This run uses the ASAP7 PDK with modified .lib files. The gates' delay, capacitance and power values were changed, so the results differ from those of the original ASAP7. The other PDK files (.lef, .gds, wire RC) are unchanged.

`src/rtl/dac_frame_scheduler.sv`:
```
`timescale 1ns/1ps
// Arbitrates decimated samples against host config words and serialises each
// winner as a 16-bit MSB-first SPI frame. The optional load strobe is enabled by DAC_FRAME_SCHED_LDAC_EN.
module dac_frame_scheduler #(
  parameter int unsigned SCLK_DIV   = 2,
  parameter int unsigned CS_GAP     = 2,
  parameter logic [3:0]  CMD_SAMPLE = 4'h3
) (
  input  logic        dac_clk,
  input  logic        reset,
  input  logic        sample_strobe,
  input  logic [11:0] sample_data,
  output logic        sample_overrun,
  input  logic        cfg_valid,
  input  logic [15:0] cfg_word,
  output logic        cfg_ready,
  output logic        dac_sclk,
  output logic        dac_sdo,
  output logic        dac_cs,
`ifdef DAC_FRAME_SCHED_LDAC_EN
  output logic        dac_ldac,
`endif
  output logic        busy
);

  localparam int unsigned FRAME_W   = 16;
  localparam int unsigned BIT_W     = 4;
  localparam int unsigned PHASE_MAX = 2 * SCLK_DIV;
  localparam int unsigned CNT_MAX   = (PHASE_MAX > CS_GAP) ? PHASE_MAX : CS_GAP;
  localparam int unsigned CNT_W     = $clog2(CNT_MAX + 1);

  typedef enum logic [1:0] {
    ST_IDLE  = 2'd0,
    ST_SHIFT = 2'd1,
    ST_GAP   = 2'd2
  } state_e;

  state_e               state_q, state_d;
  logic [CNT_W-1:0]     cnt_q, cnt_d;
  logic [BIT_W-1:0]     bit_q, bit_d;
  logic [FRAME_W-1:0]   shift_q, shift_d;
  logic                 smp_pend_q, smp_pend_d;
  logic [FRAME_W-1:0]   smp_word_q, smp_word_d;
  logic                 cfg_pend_q, cfg_pend_d;
  logic [FRAME_W-1:0]   cfg_word_q, cfg_word_d;
  logic                 last_cfg_q, last_cfg_d;
  logic                 cs_q, cs_d;
  logic                 sclk_q, sclk_d;
  logic                 sdo_q, sdo_d;
  logic                 busy_q, busy_d;
  logic                 ovr_q, ovr_d;
  logic                 cfg_rdy_q, cfg_rdy_d;
  logic                 grant_smp, grant_cfg;
`ifdef DAC_FRAME_SCHED_LDAC_EN
  logic                 ldac_q, ldac_d;
  logic                 frame_smp_q, frame_smp_d;
`endif

  // Next-state, slot bookkeeping and registered-output computation
  always_comb begin
    state_d    = state_q;
    cnt_d      = cnt_q;
    bit_d      = bit_q;
    shift_d    = shift_q;
    smp_pend_d = smp_pend_q;
    smp_word_d = smp_word_q;
    cfg_pend_d = cfg_pend_q;
    cfg_word_d = cfg_word_q;
    last_cfg_d = last_cfg_q;
    cs_d       = cs_q;
    sclk_d     = sclk_q;
    sdo_d      = sdo_q;
    busy_d     = busy_q;
    ovr_d      = 1'b0;
    cfg_rdy_d  = cfg_rdy_q;
    grant_smp  = 1'b0;
    grant_cfg  = 1'b0;
`ifdef DAC_FRAME_SCHED_LDAC_EN
    ldac_d      = ldac_q;
    frame_smp_d = frame_smp_q;
`endif

    case (state_q)
      ST_IDLE: begin
        // On a tie the sample wins only if the host went last
        if (smp_pend_q && (!cfg_pend_q || last_cfg_q)) begin
          grant_smp = 1'b1;
        end else if (cfg_pend_q) begin
          grant_cfg = 1'b1;
        end
        if (grant_smp || grant_cfg) begin
          state_d    = ST_SHIFT;
          shift_d    = grant_smp ? smp_word_q : cfg_word_q;
          sdo_d      = shift_d[FRAME_W-1];
          cs_d       = 1'b0;
          sclk_d     = 1'b0;
          busy_d     = 1'b1;
          cnt_d      = '0;
          bit_d      = '0;
          last_cfg_d = grant_cfg;
`ifdef DAC_FRAME_SCHED_LDAC_EN
          frame_smp_d = grant_smp;
`endif
        end
      end

      ST_SHIFT: begin
        if (cnt_q == CNT_W'(PHASE_MAX - 1)) begin
          cnt_d  = '0;
          sclk_d = 1'b0;
          if (bit_q == BIT_W'(FRAME_W - 1)) begin
            state_d = ST_GAP;
            cs_d    = 1'b1;
            sdo_d   = 1'b0;
`ifdef DAC_FRAME_SCHED_LDAC_EN
            ldac_d  = !frame_smp_q;
`endif
          end else begin
            bit_d   = bit_q + BIT_W'(1);
            shift_d = {shift_q[FRAME_W-2:0], 1'b0};
            sdo_d   = shift_q[FRAME_W-2];
          end
        end else begin
          cnt_d  = cnt_q + CNT_W'(1);
          sclk_d = (cnt_d >= CNT_W'(SCLK_DIV));
        end
      end

      ST_GAP: begin
        if (cnt_q == CNT_W'(CS_GAP - 1)) begin
          state_d = ST_IDLE;
          busy_d  = 1'b0;
          cnt_d   = '0;
`ifdef DAC_FRAME_SCHED_LDAC_EN
          ldac_d  = 1'b1;
`endif
        end else begin
          cnt_d = cnt_q + CNT_W'(1);
        end
      end

      default: state_d = ST_IDLE;
    endcase

    // A strobe in the grant cycle refills the slot without counting as overrun
    if (grant_smp) smp_pend_d = 1'b0;
    if (sample_strobe) begin
      smp_word_d = {CMD_SAMPLE, sample_data};
      smp_pend_d = 1'b1;
      ovr_d      = smp_pend_q && !grant_smp;
    end

    if (grant_cfg) cfg_pend_d = 1'b0;
    if (cfg_valid && cfg_rdy_q) begin
      cfg_pend_d = 1'b1;
      cfg_word_d = cfg_word;
    end
    cfg_rdy_d = !cfg_pend_d;
  end

  always_ff @(posedge dac_clk or negedge reset) begin
    if (!reset) begin
      state_q    <= ST_IDLE;
      cnt_q      <= '0;
      bit_q      <= '0;
      shift_q    <= '0;
      smp_pend_q <= 1'b0;
      smp_word_q <= '0;
      cfg_pend_q <= 1'b0;
      cfg_word_q <= '0;
      last_cfg_q <= 1'b1;
      cs_q       <= 1'b1;
      sclk_q     <= 1'b0;
      sdo_q      <= 1'b0;
      busy_q     <= 1'b0;
      ovr_q      <= 1'b0;
      cfg_rdy_q  <= 1'b1;
`ifdef DAC_FRAME_SCHED_LDAC_EN
      ldac_q      <= 1'b1;
      frame_smp_q <= 1'b0;
`endif
    end else begin
      state_q    <= state_d;
      cnt_q      <= cnt_d;
      bit_q      <= bit_d;
      shift_q    <= shift_d;
      smp_pend_q <= smp_pend_d;
      smp_word_q <= smp_word_d;
      cfg_pend_q <= cfg_pend_d;
      cfg_word_q <= cfg_word_d;
      last_cfg_q <= last_cfg_d;
      cs_q       <= cs_d;
      sclk_q     <= sclk_d;
      sdo_q      <= sdo_d;
      busy_q     <= busy_d;
      ovr_q      <= ovr_d;
      cfg_rdy_q  <= cfg_rdy_d;
`ifdef DAC_FRAME_SCHED_LDAC_EN
      ldac_q      <= ldac_d;
      frame_smp_q <= frame_smp_d;
`endif
    end
  end

  assign sample_overrun = ovr_q;
  assign cfg_ready      = cfg_rdy_q;
  assign dac_sclk       = sclk_q;
  assign dac_sdo        = sdo_q;
  assign dac_cs         = cs_q;
  assign busy           = busy_q;
`ifdef DAC_FRAME_SCHED_LDAC_EN
  assign dac_ldac       = ldac_q;
`endif

endmodule

```
`config.mk`:
```
export PLATFORM = asap7
export DESIGN_NAME = dac_frame_scheduler
export DESIGN_NICKNAME = d
export VERILOG_FILES = /design/src/rtl/dac_frame_scheduler.sv
export SDC_FILE = /design/constraint.sdc
export NUM_CORES = 1
export LEC_CHECK = 0
export BUFFER_PORTS_ARGS = -buffer_cell BUFx2_ASAP7_75t_R
export CORE_MARGIN = 1.2
export CORE_UTILIZATION = 41
export CORNER = WC
export CTS_CLUSTER_DIAMETER = 25
export CTS_CLUSTER_SIZE = 40
export DETAILED_ROUTE_END_ITERATION = 6
export GPL_TIMING_DRIVEN = 0
export HOLD_SLACK_MARGIN = 15.0
export SYNTH_ARGS = -nofsm -noshare
export SYNTH_HDL_FRONTEND = slang
export SYNTH_SLANG_ARGS = --single-unit
export WC_NLDM_LIB_FILES = /design/modified/asap7sc7p5t_AO_RVT_SS_nldm_211120.lib /design/modified/asap7sc7p5t_INVBUF_RVT_SS_nldm_220122.lib /design/modified/asap7sc7p5t_OA_RVT_SS_nldm_211120.lib /design/modified/asap7sc7p5t_SIMPLE_RVT_SS_nldm_211120.lib /design/modified/asap7sc7p5t_SEQ_RVT_SS_nldm_220123.lib
```
`constraint.sdc`:
```
# times in ps, capacitances in fF
create_clock -name dac_clk -period 640 [get_ports dac_clk]
set_input_delay 128 -clock dac_clk [delete_from_list [all_inputs] [get_ports dac_clk]]
set_output_delay 128 -clock dac_clk [all_outputs]
set_load 2 [all_outputs]
```
`asap7_excerpts/config.mk`:
```
# From asap7/config.mk (excerpt)
# A value set with ?= is a default, which the design's own settings replace.
export DONT_USE_CELLS          = *x1p*_ASAP7* *xp*_ASAP7*
export DONT_USE_CELLS          += SDF* ICG*
export IO_PLACER_H             ?= M4
export IO_PLACER_V             ?= M5
export MIN_ROUTING_LAYER       ?= M2
export MIN_CLK_ROUTING_LAYER   ?= M4
export MAX_ROUTING_LAYER       ?= M7
```
`asap7_excerpts/tech.lef`:
```
# From asap7/lef/asap7_tech_1x_201209.lef (excerpt)
LAYER M2
  TYPE ROUTING ;
  DIRECTION HORIZONTAL ;
  WIDTH 0.018 ;
  PITCH 0.045 0.036 ;
END M2
LAYER M3
  TYPE ROUTING ;
  DIRECTION VERTICAL ;
  PITCH 0.036 ;
  WIDTH 0.018 ;
END M3
LAYER M4
  TYPE ROUTING ;
  DIRECTION HORIZONTAL ;
  PITCH 0.048 ;
  WIDTH 0.024 ;
END M4
LAYER M5
  TYPE ROUTING ;
  DIRECTION VERTICAL ;
  PITCH 0.048 ;
  WIDTH 0.024 ;
END M5
LAYER M6
  TYPE ROUTING ;
  DIRECTION HORIZONTAL ;
  PITCH 0.064 ;
  WIDTH 0.032 ;
END M6
LAYER M7
  TYPE ROUTING ;
  DIRECTION VERTICAL ;
  PITCH 0.064 ;
  WIDTH 0.032 ;
  TYPE ROUTING ;
  DIRECTION VERTICAL ;
END M7
# From asap7/lef/asap7sc7p5t_28_R_1x_220121a.lef (excerpt)
SITE asap7sc7p5t
  CLASS CORE ;
  SIZE 0.054 BY 0.270 ;
END asap7sc7p5t
```
`asap7_excerpts/setRC.tcl`:
```
# From asap7/setRC.tcl (excerpt)
# kohm/um and fF/um, for estimates until the routed wires are extracted.
set_layer_rc -layer M2 -resistance 4.62311E-02 -capacitance 1.84542E-01
set_layer_rc -layer M3 -resistance 3.63251E-02 -capacitance 1.53955E-01
set_layer_rc -layer M4 -resistance 2.03083E-02 -capacitance 1.89434E-01
set_layer_rc -layer M5 -resistance 1.93005E-02 -capacitance 1.71593E-01
set_layer_rc -layer M6 -resistance 1.18619E-02 -capacitance 1.76146E-01
set_layer_rc -layer M7 -resistance 1.25311E-02 -capacitance 1.47030E-01
set_wire_rc -signal -resistance 3.23151E-02 -capacitance 1.73323E-01
set_wire_rc -clock -resistance 5.13971E-02 -capacitance 1.44549E-01
```
`asap7_excerpts/modified/cells.lib`:
```
/* modified .lib: these are not the original PDK's values */
/* An excerpt, not the whole library; the values are the modified ones that the flow read. Cells:
   for some kinds of gate, the type with the most total area after synthesis (run 1). It also covers
   part of the worst setup path after synthesis (run 1). Delay tables are given for some arcs of
   that path, cut to the rows and columns near its slews and loads. Further tables are examples,
   with their first few index points only. Units and nominal conditions, the same in each file, are
   given once. Everything else is left out. */
/* /design/modified/asap7sc7p5t_AO_RVT_SS_nldm_211120.lib (modified) */
library (asap7sc7p5t_AO_RVT_SS_nldm_211120) {
  delay_model : table_lookup;
  capacitive_load_unit (1,ff);
  leakage_power_unit : "1pW";
  time_unit : "1ps";
  voltage_unit : "1V";
  nom_voltage : 0.63;
  lu_table_template (delay_template_7x7_x1) {
    variable_1 : input_net_transition;
    variable_2 : total_output_net_capacitance;
  }
  power_lut_template (power_template_7x7_x1) {
    variable_1 : input_transition_time;
    variable_2 : total_output_net_capacitance;
  }
  cell (AO31x2_ASAP7_75t_R) {
    area : 0.23328;
    leakage_power () {
      value : 4521.89;
    }
    pin (Y) {
      direction : output;
      function : "(A1 * A2 * A3) + (B)";
      timing () {
        related_pin : "A1";
        timing_sense : positive_unate;
        timing_type : combinational;
        cell_rise (delay_template_7x7_x1) {
          index_1 ("5, 10");
          index_2 ("1.44, 2.88");
          values ( \
            "39.4053, 47.0447", \
            "41.1299, 48.7642" \
          );
        }
      }
      internal_power () {
        related_pin : "B";
        when : "(!A1 * !A2 * !A3)";
        rise_power (power_template_7x7_x1) {
          index_1 ("5, 10, 20");
          index_2 ("1.44, 2.88");
          values ( \
            "0.105151, 0.110431", \
            "0.10031, 0.105775", \
            "0.0945981, 0.0991967" \
          );
        }
      }
    }
    pin (A1) {
      direction : input;
      capacitance : 1.08634;
    }
    pin (A2) {
      direction : input;
      capacitance : 1.00934;
    }
    pin (A3) {
      direction : input;
      capacitance : 0.999455;
    }
    pin (B) {
      direction : input;
      capacitance : 0.910773;
    }
  }
}
/* /design/modified/asap7sc7p5t_INVBUF_RVT_SS_nldm_220122.lib (modified) */
library (asap7sc7p5t_INVBUF_RVT_SS_nldm_211120) {
  lu_table_template (delay_template_7x7_x1) {
    variable_1 : input_net_transition;
    variable_2 : total_output_net_capacitance;
  }
  cell (BUFx2_ASAP7_75t_R) {
    area : 0.0729;
    leakage_power () {
      value : 1697.31;
    }
    pin (Y) {
      direction : output;
      function : "A";
    }
    pin (A) {
      direction : input;
      capacitance : 0.501435;
    }
  }
  cell (BUFx6f_ASAP7_75t_R) {
    area : 0.1458;
    pin (Y) {
      direction : output;
      function : "A";
      timing () {
        related_pin : "A";
        timing_sense : positive_unate;
        timing_type : combinational;
        cell_fall (delay_template_7x7_x1) {
          index_1 ("10, 20, 40, 80");
          index_2 ("5.76, 11.52");
          values ( \
            "35.5174, 42.4412", \
            "39.9187, 46.9192", \
            "48.4793, 55.4431", \
            "61.3605, 68.7399" \
          );
        }
      }
    }
    pin (A) {
      direction : input;
      capacitance : 1.10805;
    }
  }
  cell (INVx1_ASAP7_75t_R) {
    area : 0.04374;
    leakage_power () {
      value : 1067.81;
    }
    pin (Y) {
      direction : output;
      function : "!A";
      timing () {
        related_pin : "A";
        timing_sense : negative_unate;
        timing_type : combinational;
        cell_rise (delay_template_7x7_x1) {
          index_1 ("5, 10, 20");
          index_2 ("0.72, 1.44, 2.88");
          values ( \
            "12.42, 18.2791, 29.8484", \
            "14.6319, 20.5314, 32.1139", \
            "19.0125, 25.036, 36.6445" \
          );
        }
      }
    }
    pin (A) {
      direction : input;
      capacitance : 0.503526;
    }
  }
}
/* /design/modified/asap7sc7p5t_OA_RVT_SS_nldm_211120.lib (modified) */
library (asap7sc7p5t_OA_RVT_SS_nldm_211120) {
  lu_table_template (delay_template_7x7_x1) {
    variable_1 : input_net_transition;
    variable_2 : total_output_net_capacitance;
  }
  power_lut_template (power_template_7x7_x1) {
    variable_1 : input_transition_time;
    variable_2 : total_output_net_capacitance;
  }
  cell (OA31x2_ASAP7_75t_R) {
    area : 0.2187;
    leakage_power () {
      value : 2060.78;
    }
    pin (Y) {
      direction : output;
      function : "(A1 * B1) + (A2 * B1) + (A3 * B1)";
      timing () {
        related_pin : "A1";
        timing_sense : positive_unate;
        timing_type : combinational;
        cell_rise (delay_template_7x7_x1) {
          index_1 ("20, 40");
          index_2 ("1.44, 2.88, 5.76");
          values ( \
            "46.7272, 53.4734, 64.8405", \
            "54.1216, 60.8069, 72.1665" \
          );
        }
      }
      internal_power () {
        related_pin : "B1";
        when : "(!A1 * !A2 * A3)";
        rise_power (power_template_7x7_x1) {
          index_1 ("5, 10, 20");
          index_2 ("1.44, 2.88, 5.76");
          values ( \
            "0.194329, 0.201246, 0.208454", \
            "0.1926, 0.198993, 0.206586", \
            "0.19021, 0.196392, 0.20394" \
          );
        }
      }
    }
    pin (A1) {
      direction : input;
      capacitance : 0.853996;
    }
    pin (A2) {
      direction : input;
      capacitance : 0.858425;
    }
    pin (A3) {
      direction : input;
      capacitance : 1.04425;
    }
    pin (B1) {
      direction : input;
      capacitance : 0.484804;
    }
  }
}
/* /design/modified/asap7sc7p5t_SIMPLE_RVT_SS_nldm_211120.lib (modified) */
library (asap7sc7p5t_SIMPLE_RVT_SS_nldm_211120) {
  lu_table_template (delay_template_7x7_x1) {
    variable_1 : input_net_transition;
    variable_2 : total_output_net_capacitance;
  }
  cell (AND3x1_ASAP7_75t_R) {
    area : 0.08748;
    leakage_power () {
      value : 1839.52;
    }
    pin (Y) {
      direction : output;
      function : "(A * B * C)";
      timing () {
        related_pin : "A";
        timing_sense : positive_unate;
        timing_type : combinational;
        cell_rise (delay_template_7x7_x1) {
          index_1 ("5, 10");
          index_2 ("0.72, 1.44, 2.88");
          values ( \
            "48.5445, 57.3755, 72.6959", \
            "50.3769, 59.1558, 74.52" \
          );
        }
      }
    }
    pin (A) {
      direction : input;
      capacitance : 0.460881;
    }
    pin (B) {
      direction : input;
      capacitance : 0.429352;
    }
    pin (C) {
      direction : input;
      capacitance : 0.428688;
    }
  }
  cell (MAJx2_ASAP7_75t_R) {
    area : 0.13122;
    leakage_power () {
      value : 2583.02;
    }
    pin (Y) {
      direction : output;
      function : "(A * B) + (A * C) + (B * C)";
      timing () {
        related_pin : "A";
        timing_sense : positive_unate;
        timing_type : combinational;
        cell_rise (delay_template_7x7_x1) {
          index_1 ("5, 10");
          index_2 ("1.44, 2.88");
          values ( \
            "33.9297, 40.2315", \
            "35.5619, 41.8461" \
          );
        }
      }
    }
    pin (A) {
      direction : input;
      capacitance : 0.51141;
    }
    pin (B) {
      direction : input;
      capacitance : 0.962532;
    }
    pin (C) {
      direction : input;
      capacitance : 0.812011;
    }
  }
  cell (NAND2x1_ASAP7_75t_R) {
    area : 0.08748;
    leakage_power () {
      value : 1315.67;
    }
    pin (Y) {
      direction : output;
      function : "(!A) + (!B)";
    }
    pin (A) {
      direction : input;
      capacitance : 0.786164;
    }
    pin (B) {
      direction : input;
      capacitance : 0.785777;
    }
  }
  cell (NAND3x2_ASAP7_75t_R) {
    area : 0.2916;
    pin (Y) {
      direction : output;
      function : "(!A) + (!B) + (!C)";
      timing () {
        related_pin : "C";
        timing_sense : negative_unate;
        timing_type : combinational;
        cell_rise (delay_template_7x7_x1) {
          index_1 ("20, 40");
          index_2 ("2.88, 5.76, 11.52");
          values ( \
            "42.1886, 55.1514, 80.8876", \
            "52.2111, 65.2827, 90.9881" \
          );
        }
      }
    }
    pin (A) {
      direction : input;
      capacitance : 2.09715;
    }
    pin (B) {
      direction : input;
      capacitance : 2.04788;
    }
    pin (C) {
      direction : input;
      capacitance : 1.87533;
    }
  }
  cell (NOR2x1_ASAP7_75t_R) {
    area : 0.08748;
    leakage_power () {
      value : 1595.99;
    }
    pin (Y) {
      direction : output;
      function : "(!A * !B)";
      timing () {
        related_pin : "A";
        timing_sense : negative_unate;
        timing_type : combinational;
        cell_rise (delay_template_7x7_x1) {
          index_1 ("5, 10");
          index_2 ("0.72, 1.44");
          values ( \
            "20.7776, 27.7063", \
            "23.2094, 30.1895" \
          );
        }
      }
    }
    pin (A) {
      direction : input;
      capacitance : 0.987215;
    }
    pin (B) {
      direction : input;
      capacitance : 1.00344;
    }
  }
  cell (OR3x1_ASAP7_75t_R) {
    area : 0.08748;
    leakage_power () {
      value : 1201.74;
    }
    pin (Y) {
      direction : output;
      function : "(A) + (B) + (C)";
      timing () {
        related_pin : "C";
        timing_sense : positive_unate;
        timing_type : combinational;
        cell_fall (delay_template_7x7_x1) {
          index_1 ("20, 40, 80");
          index_2 ("0.72, 1.44");
          values ( \
            "41.6608, 46.6297", \
            "44.9654, 49.9283", \
            "50.2754, 55.4325" \
          );
        }
      }
    }
    pin (A) {
      direction : input;
      capacitance : 0.697457;
    }
    pin (B) {
      direction : input;
      capacitance : 0.648847;
    }
    pin (C) {
      direction : input;
      capacitance : 0.649508;
    }
  }
  cell (TIEHIx1_ASAP7_75t_R) {
    area : 0.04374;
    leakage_power () {
      value : 1.23009;
    }
    pin (H) {
      direction : output;
      function : "1";
    }
  }
  cell (XOR2x2_ASAP7_75t_R) {
    area : 0.16038;
    leakage_power () {
      value : 3357.36;
    }
    pin (Y) {
      direction : output;
      function : "(A * !B) + (!A * B)";
      timing () {
        related_pin : "A";
        timing_sense : positive_unate;
        timing_type : combinational;
        when : "!B";
        cell_rise (delay_template_7x7_x1) {
          index_1 ("5, 10, 20");
          index_2 ("1.44, 2.88");
          values ( \
            "42.4395, 50.2838", \
            "44.3109, 52.1384", \
            "47.5345, 55.3618" \
          );
        }
      }
    }
    pin (A) {
      direction : input;
      capacitance : 0.915035;
    }
    pin (B) {
      direction : input;
      capacitance : 0.973248;
    }
  }
}
/* /design/modified/asap7sc7p5t_SEQ_RVT_SS_nldm_220123.lib (modified) */
library (asap7sc7p5t_SEQ_RVT_SS_nldm_220123) {
  lu_table_template (delay_template_7x7) {
    variable_1 : input_net_transition;
    variable_2 : total_output_net_capacitance;
  }
  power_lut_template (passive_power_template_7x1) {
    variable_1 : input_transition_time;
  }
  cell (DFFASRHQNx1_ASAP7_75t_R) {
    area : 0.37908;
    leakage_power () {
      value : 3203.51;
    }
    pin (QN) {
      direction : output;
      function : "IQN";
      timing () {
        related_pin : "CLK";
        timing_sense : non_unate;
        timing_type : rising_edge;
        cell_fall (delay_template_7x7) {
          index_1 ("5, 10");
          index_2 ("1.44, 2.88, 5.76");
          values ( \
            "141.723, 164.153, 196.622", \
            "144.652, 167.085, 199.532" \
          );
        }
      }
    }
    pin (CLK) {
      direction : input;
      capacitance : 0.412283;
      internal_power () {
        when : "(!D * !RESETN * !SETN * !QN)";
        rise_power (passive_power_template_7x1) {
          index_1 ("5, 10");
          values ( \
            "0.225004, 0.223338" \
          );
        }
      }
    }
    pin (D) {
      direction : input;
      capacitance : 0.50142;
    }
    pin (RESETN) {
      direction : input;
      capacitance : 0.668824;
    }
    pin (SETN) {
      direction : input;
      capacitance : 0.975089;
    }
    ff (IQN,IQNN) {
      clear : "!SETN";
      clocked_on : "CLK";
      next_state : "!D";
      preset : "!RESETN";
    }
  }
}
```
(results with the modified .lib)
The excerpt's cells in the synthesized netlist (run 1)
Instances and area: DFFASRHQNx1 (count 62, area of all instances 23.503 µm²); AO31x2 (count 14, area of all instances 3.266 µm²); OA31x2 (count 13, area of all instances 2.843 µm²); NOR2x1 (count 26, area of all instances 2.274 µm²); AND3x1 (count 20, area of all instances 1.750 µm²); INVx1 (count 33, area of all instances 1.443 µm²); BUFx2 (count 13, area of all instances 0.948 µm²); NAND2x1 (count 9, area of all instances 0.787 µm²); BUFx6f (count 4, area of all instances 0.583 µm²); OR3x1 (count 6, area of all instances 0.525 µm²); NAND3x2 (count 1, area of all instances 0.292 µm²); MAJx2 (count 2, area of all instances 0.262 µm²); XOR2x2 (count 1, area of all instances 0.160 µm²); TIEHIx1 (count 1, area of all instances 0.044 µm²); other types (24) (count 114, area of all instances 12.801 µm²); all cells (count 319, area of all instances 51.482 µm²).

Worst setup path after synthesis (run 1), arc by arc
Ideal clock, no wire load.

Kind: register -> register. Launch clock arrival: 0.0 ps.

Arcs: DFFASRHQNx1 (arc CLK -> QN, transitions rise -> fall, input transition 0.0 ps, load capacitance 3.59 fF, cell delay 169.2 ps); OR4x1 (arc C -> Y, transitions fall -> fall, input transition 105.4 ps, load capacitance 2.24 fF, cell delay 75.3 ps); OR3x1 (arc C -> Y, transitions fall -> fall, input transition 35.6 ps, load capacitance 1.11 fF, cell delay 46.9 ps); BUFx6f (arc A -> Y, transitions fall -> fall, input transition 20.8 ps, load capacitance 7.34 fF, cell delay 42.2 ps); NAND3x2 (arc C -> Y, transitions fall -> rise, input transition 24.4 ps, load capacitance 7.80 fF, cell delay 66.5 ps); BUFx12f (arc A -> Y, transitions rise -> rise, input transition 103.4 ps, load capacitance 7.80 fF, cell delay 58.7 ps); OA31x2 (arc A1 -> Y, transitions rise -> rise, input transition 24.8 ps, load capacitance 0.50 fF, cell delay 44.1 ps).

Arrival time: 502.9 ps. Required time: 584.9 ps. Slack: 82.0 ps.

(results with the modified .lib)
==> run_results.csv, run 1 <==
group,metric,value,unit
sta,finalHoldViolCount,0,
critical_path,end_kind,"register",
final_layout,layout_common_cells,"DFFASRHQNx1 (62), TIEHIx1 (62), BUFx2 (52), AO21x1 (34), INVx1 (33)",
sta,rsz0062_at_grt,"no",
critical_path,path_max_fanout,10,
status,status,"finished clean",
detailed_routing,drt_wl_total,968,um
clock_tree,clock-sinks,62,
power,leakage,0.670,uW
sta,setup_viol,0,
grt,grt_start_max_net_pins,26,
sta,fin_crit,608,ps
clock_tree,cts_tree,"done",
floorplan,die-width,13.6,um
yosys,synth.area.top_cells,"DFFASRHQNx1 (46%), AO31x2 (6.3%), AO21x1 (5.8%)",
yosys,synthDistinctLibCells,38,
final_layout,antenna_cells,0,
floorplan,rows,40,
yosys,ys_warn_count,1,
sta,period_share,95.0,%
yosys,avgSynthCellArea,0.161,um2
flow_run,max_cap_viol_count,0,
clock_tree,clk_latency,113,ps
yosys,synth_cells,319,
final_layout,multi_input_area,23.8,um2
final_layout,syn_to_final_growth,19.4,%
grt,grt_pass1_wl,1590,um
clock_tree,cts_buffers,9,
floorplan,core,120,um2
critical_path,start_kind,"register",
detailed_routing,route.detailed.drc,0,
final_layout,fillCellCount,628,
placed_design,portBuffers,36,
detailed_routing,wl_per_cell,1.88,um
hold_path,hold_class,"primary input to asynchronous set/reset pin",
floorplan,die_h,13.6,um
critical_path,rrSetupSlack,32,ps
critical_path,cp.required,710,ps
final_layout,final-seq-area,23.5,um2
placed_design,gp_congestion,0.531,
detailed_routing,vias,3277,
clock_tree,clockBufferDepth,2,
grt,overflow,0,
final_layout,drive_gt1_share,34.3,%
critical_path,critical_path_class,"register to register",
clock_tree,postCtsSetupRepairBufs,0,
critical_path,arrival,679,ps
grt,gr-usage-all-layers,6.79,%
power,power.density,3350,mW/mm2
clock_tree,clockRootBuffer,"BUFx4",
sta,slew_violations,0,
final_layout,final_area,61.5,um2
clock_tree,clkSlewWorstSetupHoldPaths,38,ps
clock_tree,h-tree-depth,3,
grt,grt_pass1_vias,3250,
final_layout,nNetsFinal,462,
placed_design,post_dp_cell_area,59.7,um2
yosys,ys_async_sr_fraction,100,%
detailed_routing,via_per_inst,6.38,
detailed_routing,drt_iter0_drc,85,
critical_path,rr_endpoint,"shift_q[7]$_DFFE_PN0P_",
yosys,synth_ff_type,"DFFASRHQNx1",
yosys,yosysSeqAreaShare,45.7,%
sta,tightest_slew,157,ps
yosys,yosysTopAreaCellShare,45.7,%
placed_design,dp_hpwl,738,um
detailed_routing,drtAntennaViolNets,0,
critical_path,r2r_start,"bit_q[0]$_DFFE_PN0P_",
power,ir_drop,0.00145,V
floorplan,io_pins,38,
floorplan,start_util,42.9,%
sta,finClkSkew,7.49,ps
yosys,ys_ff_latch,62,
sta,clock.fmax,1.64,GHz
yosys,synth_area,51.5,um2
critical_path,ff2ff_path_depth,6,
sta,slew-limit-headroom,51.0,%
floorplan,die_area,185,um2
sta,tns,0,ps
detailed_routing,drt_pass1_iterations,4,
yosys,post-synth-top-area-cell,"DFFASRHQNx1",
[flip-flops by register name, indices dropped and copies added, names as in the netlist, 2 cells and up]
signal and count:
state_q 2, shift_q 15, cfg_word_q 16, smp_word_q 13, bit_q 4, cnt_q 3
[through the flow]
step / std cells / power [uW] / hold slack (ps) / util [%] / worst slack [ps]
after floorplan: 380 / 120 / 60.3 / - / 82.0
after global placement: 496 / 127 / 128 / 49.2 / 41.9
after detailed placement: 498 / 129 / 129 / 49.7 / 42.1
after CTS: 514 / 208 / 26.9 / 51.2 / 32.6
after global routing: 514 / 213 / 24.2 / 51.2 / 16.9
final: 514 / 206 / 29.1 / 51.2 / 31.7
[cells in the mapped netlist, drive strengths merged, types with 2 or more instances]
cell type / instances
AOI211: 13
NOR2: 27
OA21: 7
AND2: 8
BUF: 27
AND3: 20
OA211: 13
OR3: 6
AO31: 14
AND5: 3
NAND2: 10
DFFASRHQN: 62
OR2: 2
AO21: 34
AO221: 3
AO32: 3
MAJ: 2
INV: 35
OA22: 2
OA31: 13
AOI21: 5
OAI21: 2
[logic make-up after synthesis]
group                      after synthesis  synth area share, %
AOI/OAI and AO/OA                      111                 30.8
and+or+nand+nor                         80                 14.5
buffers and inverters                   62                 8.13
DFF                                     62                 45.7
adders and majority gates                2                0.510
xor gates and xnor gates                 1                0.312
other                                    1               0.0850
[power by group]
group / switching [uW] / internal (uW) / total (uW)
Clock: 28.9 / 50.2 / 79.2
Combinational: 13.7 / 18.6 / 32.8
Sequential: 7.79 / 86.2 / 94.1
Total: 50.4 / 155 / 206
[routing by layer]
metal | routed length (um) | GRT usage [%] | vias to the layer above
M3 | 474 | 13.1 | 124
M4 | 60 | 2.25 | 26
M7 | 0 | 0 | -
M6 | 0 | 0 | 0
M1 | - | - | 1280
M5 | 31 | 2.60 | 0
M2 | 401 | 15.5 | 1847
[worst max path at each step]
| stage | end | depth (start not counted) | from | slack, ps |
|---|---|---|---|---|
| finish | shift_q[7]$_DFFE_PN0P_ | 6 | bit_q[0]$_DFFE_PN0P_ | 32 |
| global route | shift_q[8]$_DFFE_PN0P_ | 6 | bit_q[0]$_DFFE_PN0P_ | 17 |
| floorplan | shift_q[10]$_DFFE_PN0P_ | 6 | bit_q[0]$_DFFE_PN0P_ | 82 |
| CTS | shift_q[6]$_DFFE_PN0P_ | 6 | bit_q[0]$_DFFE_PN0P_ | 33 |
| global placement | shift_q[7]$_DFFE_PN0P_ | 6 | bit_q[0]$_DFFE_PN0P_ | 42 |
| detailed placement | shift_q[7]$_DFFE_PN0P_ | 6 | bit_q[0]$_DFFE_PN0P_ | 42 |
[area by class of cell]
type                       count  area share [%]
buffer                        27            4.24
clock buffer                  15            2.75
inverter                      35            2.56
multi-input combinational    194            38.6
sequential                    62            38.2
tap                           80            3.79
tie                           62            4.41
timing repair buffer          39            5.38
[critical path: stages (launching register included)]
cell	delay (ps)
DFFASRHQNx1	198
OR4x1	83
OR3x1	49
BUFx6f	44
NAND3x2	77
BUFx12f	64
OA31x2	47
[what timing repair did]
item | 4_1_cts | 5_1_grt
hold endpoints to repair | 17 | 0
hold buffers | 1 | 0
gates resized for setup | 0 | 0
setup endpoints to repair | 0 | 0
Power figures use the tool's default switching activity.
==> run 2: changes to the inputs <==
CORE_UTILIZATION = 46   (was 41)
PLACE_DENSITY = 0.66   (was unset)
(results with the modified .lib)
==> run_results.csv, run 2 (synthesized netlist as in run 1, its figures left out) <==
group,metric,value,unit
final_layout,nNetsFinal,488,
power,power.density,3380,mW/mm2
clock_tree,clockBufferDepth,2,
flow_run,max_cap_viol_count,0,
floorplan,die-width,13.0,um
detailed_routing,vias,3504,
critical_path,start_kind,"register",
floorplan,die_area,168,um2
critical_path,path_max_fanout,10,
power,ir_drop,0.00107,V
detailed_routing,highest-signal-layer,"M5",
power,power,214,uW
grt,grt_start_max_net_pins,34,
sta,finClkSkew,10.8,ps
status,status,"finished clean",
critical_path,end_kind,"register",
clock_tree,postCtsSetupRepairBufs,0,
final_layout,drive_gt1_share,38.2,%
detailed_routing,drtAntennaViolNets,0,
final_layout,fillCellCount,595,
detailed_routing,drt_pass1_iterations,2,
final_layout,final_common_cell,"BUFx2",
placed_design,portBuffers,36,
final_layout,syn_to_final_growth,22.8,%
detailed_routing,drt_wl_total,948,um
critical_path,critical_path_class,"register to register",
critical_path,max_stage_delay,208,ps
final_layout,top_regs,"cfg_word_q: 16 flops, shift_q: 15 flops, smp_word_q: 13 flops",
sta,fin_crit,612,ps
final_layout,largest_register,"cfg_word_q",
detailed_routing,wl_per_cell,1.77,um
final_layout,fin_util,58.5,%
detailed_routing,wl_m2,372,um
sta,setup_viol,0,
sta,clock.fmax,1.63,GHz
final_layout,antenna_cells,0,
clock_tree,cts_hold_buf,2,
placed_design,dp_hpwl,698,um
power,leakage,0.691,uW
sta,tns,0,ps
sta,rsz0062_at_grt,"no",
placed_design,gp_congestion,0.516,
clock_tree,cts_tree,"done",
floorplan,core,108,um2
floorplan,start_util,47.7,%
sta,finalHoldViolCount,0,
critical_path,cp.required,723,ps
final_layout,largest_reg_flops,16,
clock_tree,cts_buffers,9,
detailed_routing,via_per_inst,6.53,
detailed_routing,wl_m3,463,um
clock_tree,clock-sinks,62,
detailed_routing,route.detailed.drc,0,
sta,tightest_slew,155,ps
grt,grt_pass1_vias,3220,
critical_path,cpMaxStageDelayCell,"DFFASRHQNx1",
grt,overflow,0,
final_layout,layout_common_cells,"BUFx2 (87), DFFASRHQNx1 (62), TIEHIx1 (62), AO21x1 (34), INVx1 (33)",
sta,period_share,95.6,%
grt,grt_pass1_wl,1550,um
critical_path,arrival,694,ps
grt,gr-usage-all-layers,7.21,%
clock_tree,clk_latency,120,ps
detailed_routing,wl_m4,74,um
floorplan,io_pins,38,
detailed_routing,drt_iter0_drc,130,
clock_tree,clkSlewWorstSetupHoldPaths,59,ps
floorplan,die_h,13.0,um
floorplan,rows,38,
clock_tree,clockRootBuffer,"BUFx2",
hold_path,hold_class,"primary input to register",
sta,slew-limit-headroom,51.7,%
critical_path,crit_chain,"OR4x1, OR3x1, BUFx6f, NAND3x2, BUFx12f, OA31x2",
sta,slew_violations,0,
clock_tree,h-tree-depth,3,
clock_tree,ctsResizeCount,0,
-- run 2: per-stage QoR --
| stage | hold slack [ps] | worst slack, ps | instances | instance area (um2) |
|---|---|---|---|---|
| finish | 53.0 | 28.2 | 537 | 63.2 |
| global route | 37.9 | 8.33 | 537 | 63.2 |
| CTS | 16.5 | 30.6 | 511 | 61.3 |
| detailed placement | 131 | 43.1 | 493 | 59.3 |
| global placement | 130 | 44.2 | 492 | 59.0 |
| floorplan | 60.3 | 82.0 | 380 | 54.2 |
-- run 2: cell type report --
type	instances	area (um2)	share of cell area [%]
multi-input combinational	194	23.8	37.6
sequential	62	23.5	37.2
timing repair buffer	65	5.02	7.93
tie	62	2.71	4.29
buffer	27	2.61	4.13
tap	76	2.22	3.50
clock buffer	16	1.85	2.93
inverter	35	1.57	2.49
-- run 2: worst max-delay path: cells and delay by family, from the launching register on --
family / cells / cell delay, ps
AND/OR/NAND/NOR: 3 / 207
AO/OA/AOI/OAI: 1 / 46
buffers and inverters: 2 / 107
flip-flops: 1 / 208
-- run 2: routing by layer --
layer | vias to the layer above | track usage [%]
M7 | - | 0
M6 | 0 | 0
M5 | 0 | 3.12
M4 | 33 | 2.12
M3 | 172 | 13.8
M2 | 1966 | 16.5
M1 | 1333 | -
-- run 2: final timing paths --
kind,slack (ps),from,cells past startpoint,end
max,28,bit_q[0]$_DFFE_PN0P_,6,shift_q[13]$_DFFE_PN0P_
min,53,sample_data[11],3,smp_word_q[11]$_DFFE_PN0P_
max reg2reg,28,bit_q[0]$_DFFE_PN0P_,6,shift_q[13]$_DFFE_PN0P_
min reg2reg,130,smp_word_q[12]$_DFFE_PN0P_,1,smp_word_q[12]$_DFFE_PN0P_
max in group asynchronous,412,reset,4,last_cfg_q$_DFFE_PN1P_
min in group asynchronous,53,reset,3,bit_q[3]$_DFFE_PN0P_
-- run 2: where the power goes --
group	total, uW	switching, uW	internal (uW)
Clock	84.9	31.0	53.9
Sequential	94.1	8.02	86.0
Combinational	35.0	14.1	20.4
==> run 3: changes to the inputs <==
CTS_BUF_LIST = BUFx4_ASAP7_75t_R BUFx8_ASAP7_75t_R BUFx16f_ASAP7_75t_R   (was unset)
(results with the modified .lib)
==> run_results.csv, run 3 (synthesized netlist as in run 1, its figures left out) <==
group,metric,value,unit
critical_path,crit_chain,"OR4x1, OR3x1, BUFx6f, NAND3x2, BUFx12f, OA31x2",
placed_design,gp_congestion,0.516,
power,leakage,0.668,uW
final_layout,largest_register,"cfg_word_q",
floorplan,io_pins,38,
clock_tree,clk_latency,114,ps
grt,grt_pass1_vias,3208,
hold_path,hold_class,"primary input to register",
detailed_routing,vias,3337,
power,power,204,uW
critical_path,path_delay_family,"simple AND/OR/NAND/NOR gates",
floorplan,rows,38,
clock_tree,cts_buffers,9,
final_layout,largest_reg_flops,16,
placed_design,dp.cells,493,
clock_tree,ctsResizeCount,0,
detailed_routing,drtAntennaViolNets,0,
final_layout,fillCellCount,612,
status,status,"finished clean",
critical_path,rrSetupSlack,36,ps
grt,grt_start_max_net_pins,34,
clock_tree,clockBufferDepth,2,
clock_tree,clockRootBuffer,"BUFx4",
sta,fin_hold_ws,34.2,ps
clock_tree,h-tree-depth,3,
floorplan,core,108,um2
grt,grt_pass1_wl,1540,um
power,power.density,3330,mW/mm2
sta,period_share,94.4,%
flow_run,max_cap_viol_count,0,
grt,overflow,0,
critical_path,end_kind,"register",
final_layout,final_cells,510,
final_layout,drive_gt1_share,33.9,%
floorplan,die_area,168,um2
detailed_routing,wl_m3,451,um
detailed_routing,via_per_inst,6.54,
final_layout,nNetsFinal,461,
critical_path,ff2ff_path_depth,6,
grt,gr-usage-all-layers,7.15,%
sta,finalHoldViolCount,0,
sta,finClkSkew,7.18,ps
clock_tree,cts_hold_buf,1,
clock_tree,clock-sinks,62,
sta,tns,0,ps
critical_path,start_kind,"register",
detailed_routing,drt_iter0_drc,154,
critical_path,path_buf_inv,2,
sta,tightest_slew,157,ps
clock_tree,postCtsSetupRepairBufs,0,
critical_path,startpoint,"bit_q[0]$_DFFE_PN0P_",
critical_path,cpMaxStageDelayCell,"DFFASRHQNx1",
sta,slew_violations,0,
sta,slew-limit-headroom,50.9,%
detailed_routing,wl_per_cell,1.82,um
floorplan,start_util,47.7,%
sta,rsz0062_at_grt,"no",
final_layout,syn_to_final_growth,18.7,%
final_layout,layout_common_cells,"DFFASRHQNx1 (62), TIEHIx1 (62), BUFx2 (49), INVx1 (35), AO21x1 (34)",
sta,setup_viol,0,
critical_path,arrival,678,ps
placed_design,portBuffers,36,
critical_path,max_stage_delay,199,ps
detailed_routing,drt_wl_total,926,um
final_layout,multi_input_area,23.8,um2
final_layout,top_regs,"cfg_word_q: 16 flops, shift_q: 15 flops, smp_word_q: 13 flops",
detailed_routing,wl_m2,369,um
placed_design,dp_hpwl,698,um
final_layout,antenna_cells,0,
power,ir_drop,0.00154,V
critical_path,critical_path_depth,6,
critical_path,crit_end,"shift_q[6]$_DFFE_PN0P_",
sta,fin_crit,604,ps
critical_path,rr_endpoint,"shift_q[6]$_DFFE_PN0P_",
critical_path,critical_path_class,"register to register",
clock_tree,cts_tree,"done",
detailed_routing,wl_m4,69,um
sta,clock.fmax,1.66,GHz
floorplan,die_h,13.0,um
critical_path,path_max_fanout,10,
critical_path,r2r_start,"bit_q[0]$_DFFE_PN0P_",
final_layout,final-seq-area,23.5,um2
clock_tree,clkSlewWorstSetupHoldPaths,39,ps
hold_path,hp-start,"sample_data[11]",
floorplan,die-width,13.0,um
detailed_routing,drt_pass1_iterations,3,
critical_path,cp.required,715,ps
detailed_routing,route.detailed.drc,0,
run 3: changes by cell type in the layout (fill, tap and decap cells not counted):
cell | before | now
BUFx2 | 87 | 49
BUFx4 | 1 | 10
BUFx10 | 3 | 0
INVx3 | 1 | 4
INVx1 | 33 | 35
BUFx12f | 2 | 1
BUFx16f | 1 | 2
run 3: power by group:
| group | leakage (uW) | internal, uW | switching [uW] |
|---|---|---|---|
| Clock | 0.0286 | 45.8 | 31.5 |
| Combinational | 0.525 | 18.1 | 13.4 |
| Sequential | 0.115 | 86.2 | 7.96 |
| Total | 0.668 | 150 | 52.9 |
run 3: final cells by class:
class | instances | area share (%)
Buffer | 27 | 4.27
Clock buffer | 11 | 2.31
Clock inverter | 5 | 0.501
Inverter | 35 | 2.58
Multi-Input combinational cell | 194 | 38.9
Sequential cell | 62 | 38.4
Tap cell | 76 | 3.63
Tie cell | 62 | 4.44
Timing Repair Buffer | 38 | 4.98
run 3: per-layer routing:
layer	GRT usage, %	share of wire [%]
M2	16.5	40
M3	13.8	49
M4	2.12	7.5
M5	2.82	3.9
M6	0	0
M7	0	0
run 3: how the worst min path moves through the flow:
| stage | cells past startpoint | slack [ps] | to |
|---|---|---|---|
| floorplan | 0 | 60 | cfg_ready$_DFF_PN1_ |
| global placement | 1 | 130 | smp_word_q[12]$_DFFE_PN0P_ |
| detailed placement | 1 | 131 | smp_word_q[12]$_DFFE_PN0P_ |
| CTS | 2 | 32 | cfg_word_q[2]$_DFFE_PN0P_ |
| global route | 2 | 26 | cfg_word_q[2]$_DFFE_PN0P_ |
| finish | 2 | 34 | smp_word_q[11]$_DFFE_PN0P_ |
run 3: through the flow:
| stage | area, um2 | util (%) | setup WS (ps) |
|---|---|---|---|
| 3_5_place_dp | 59.3 | 54.9 | 43.1 |
| 2_1_floorplan | 54.2 | - | 82.0 |
| 5_1_grt | 61.1 | 56.6 | 17.5 |
| 3_3_place_gp | 59.0 | 54.6 | 44.2 |
| 4_1_cts | 61.1 | 56.6 | 36.1 |
| 6_report | 61.1 | 56.6 | 36.1 |
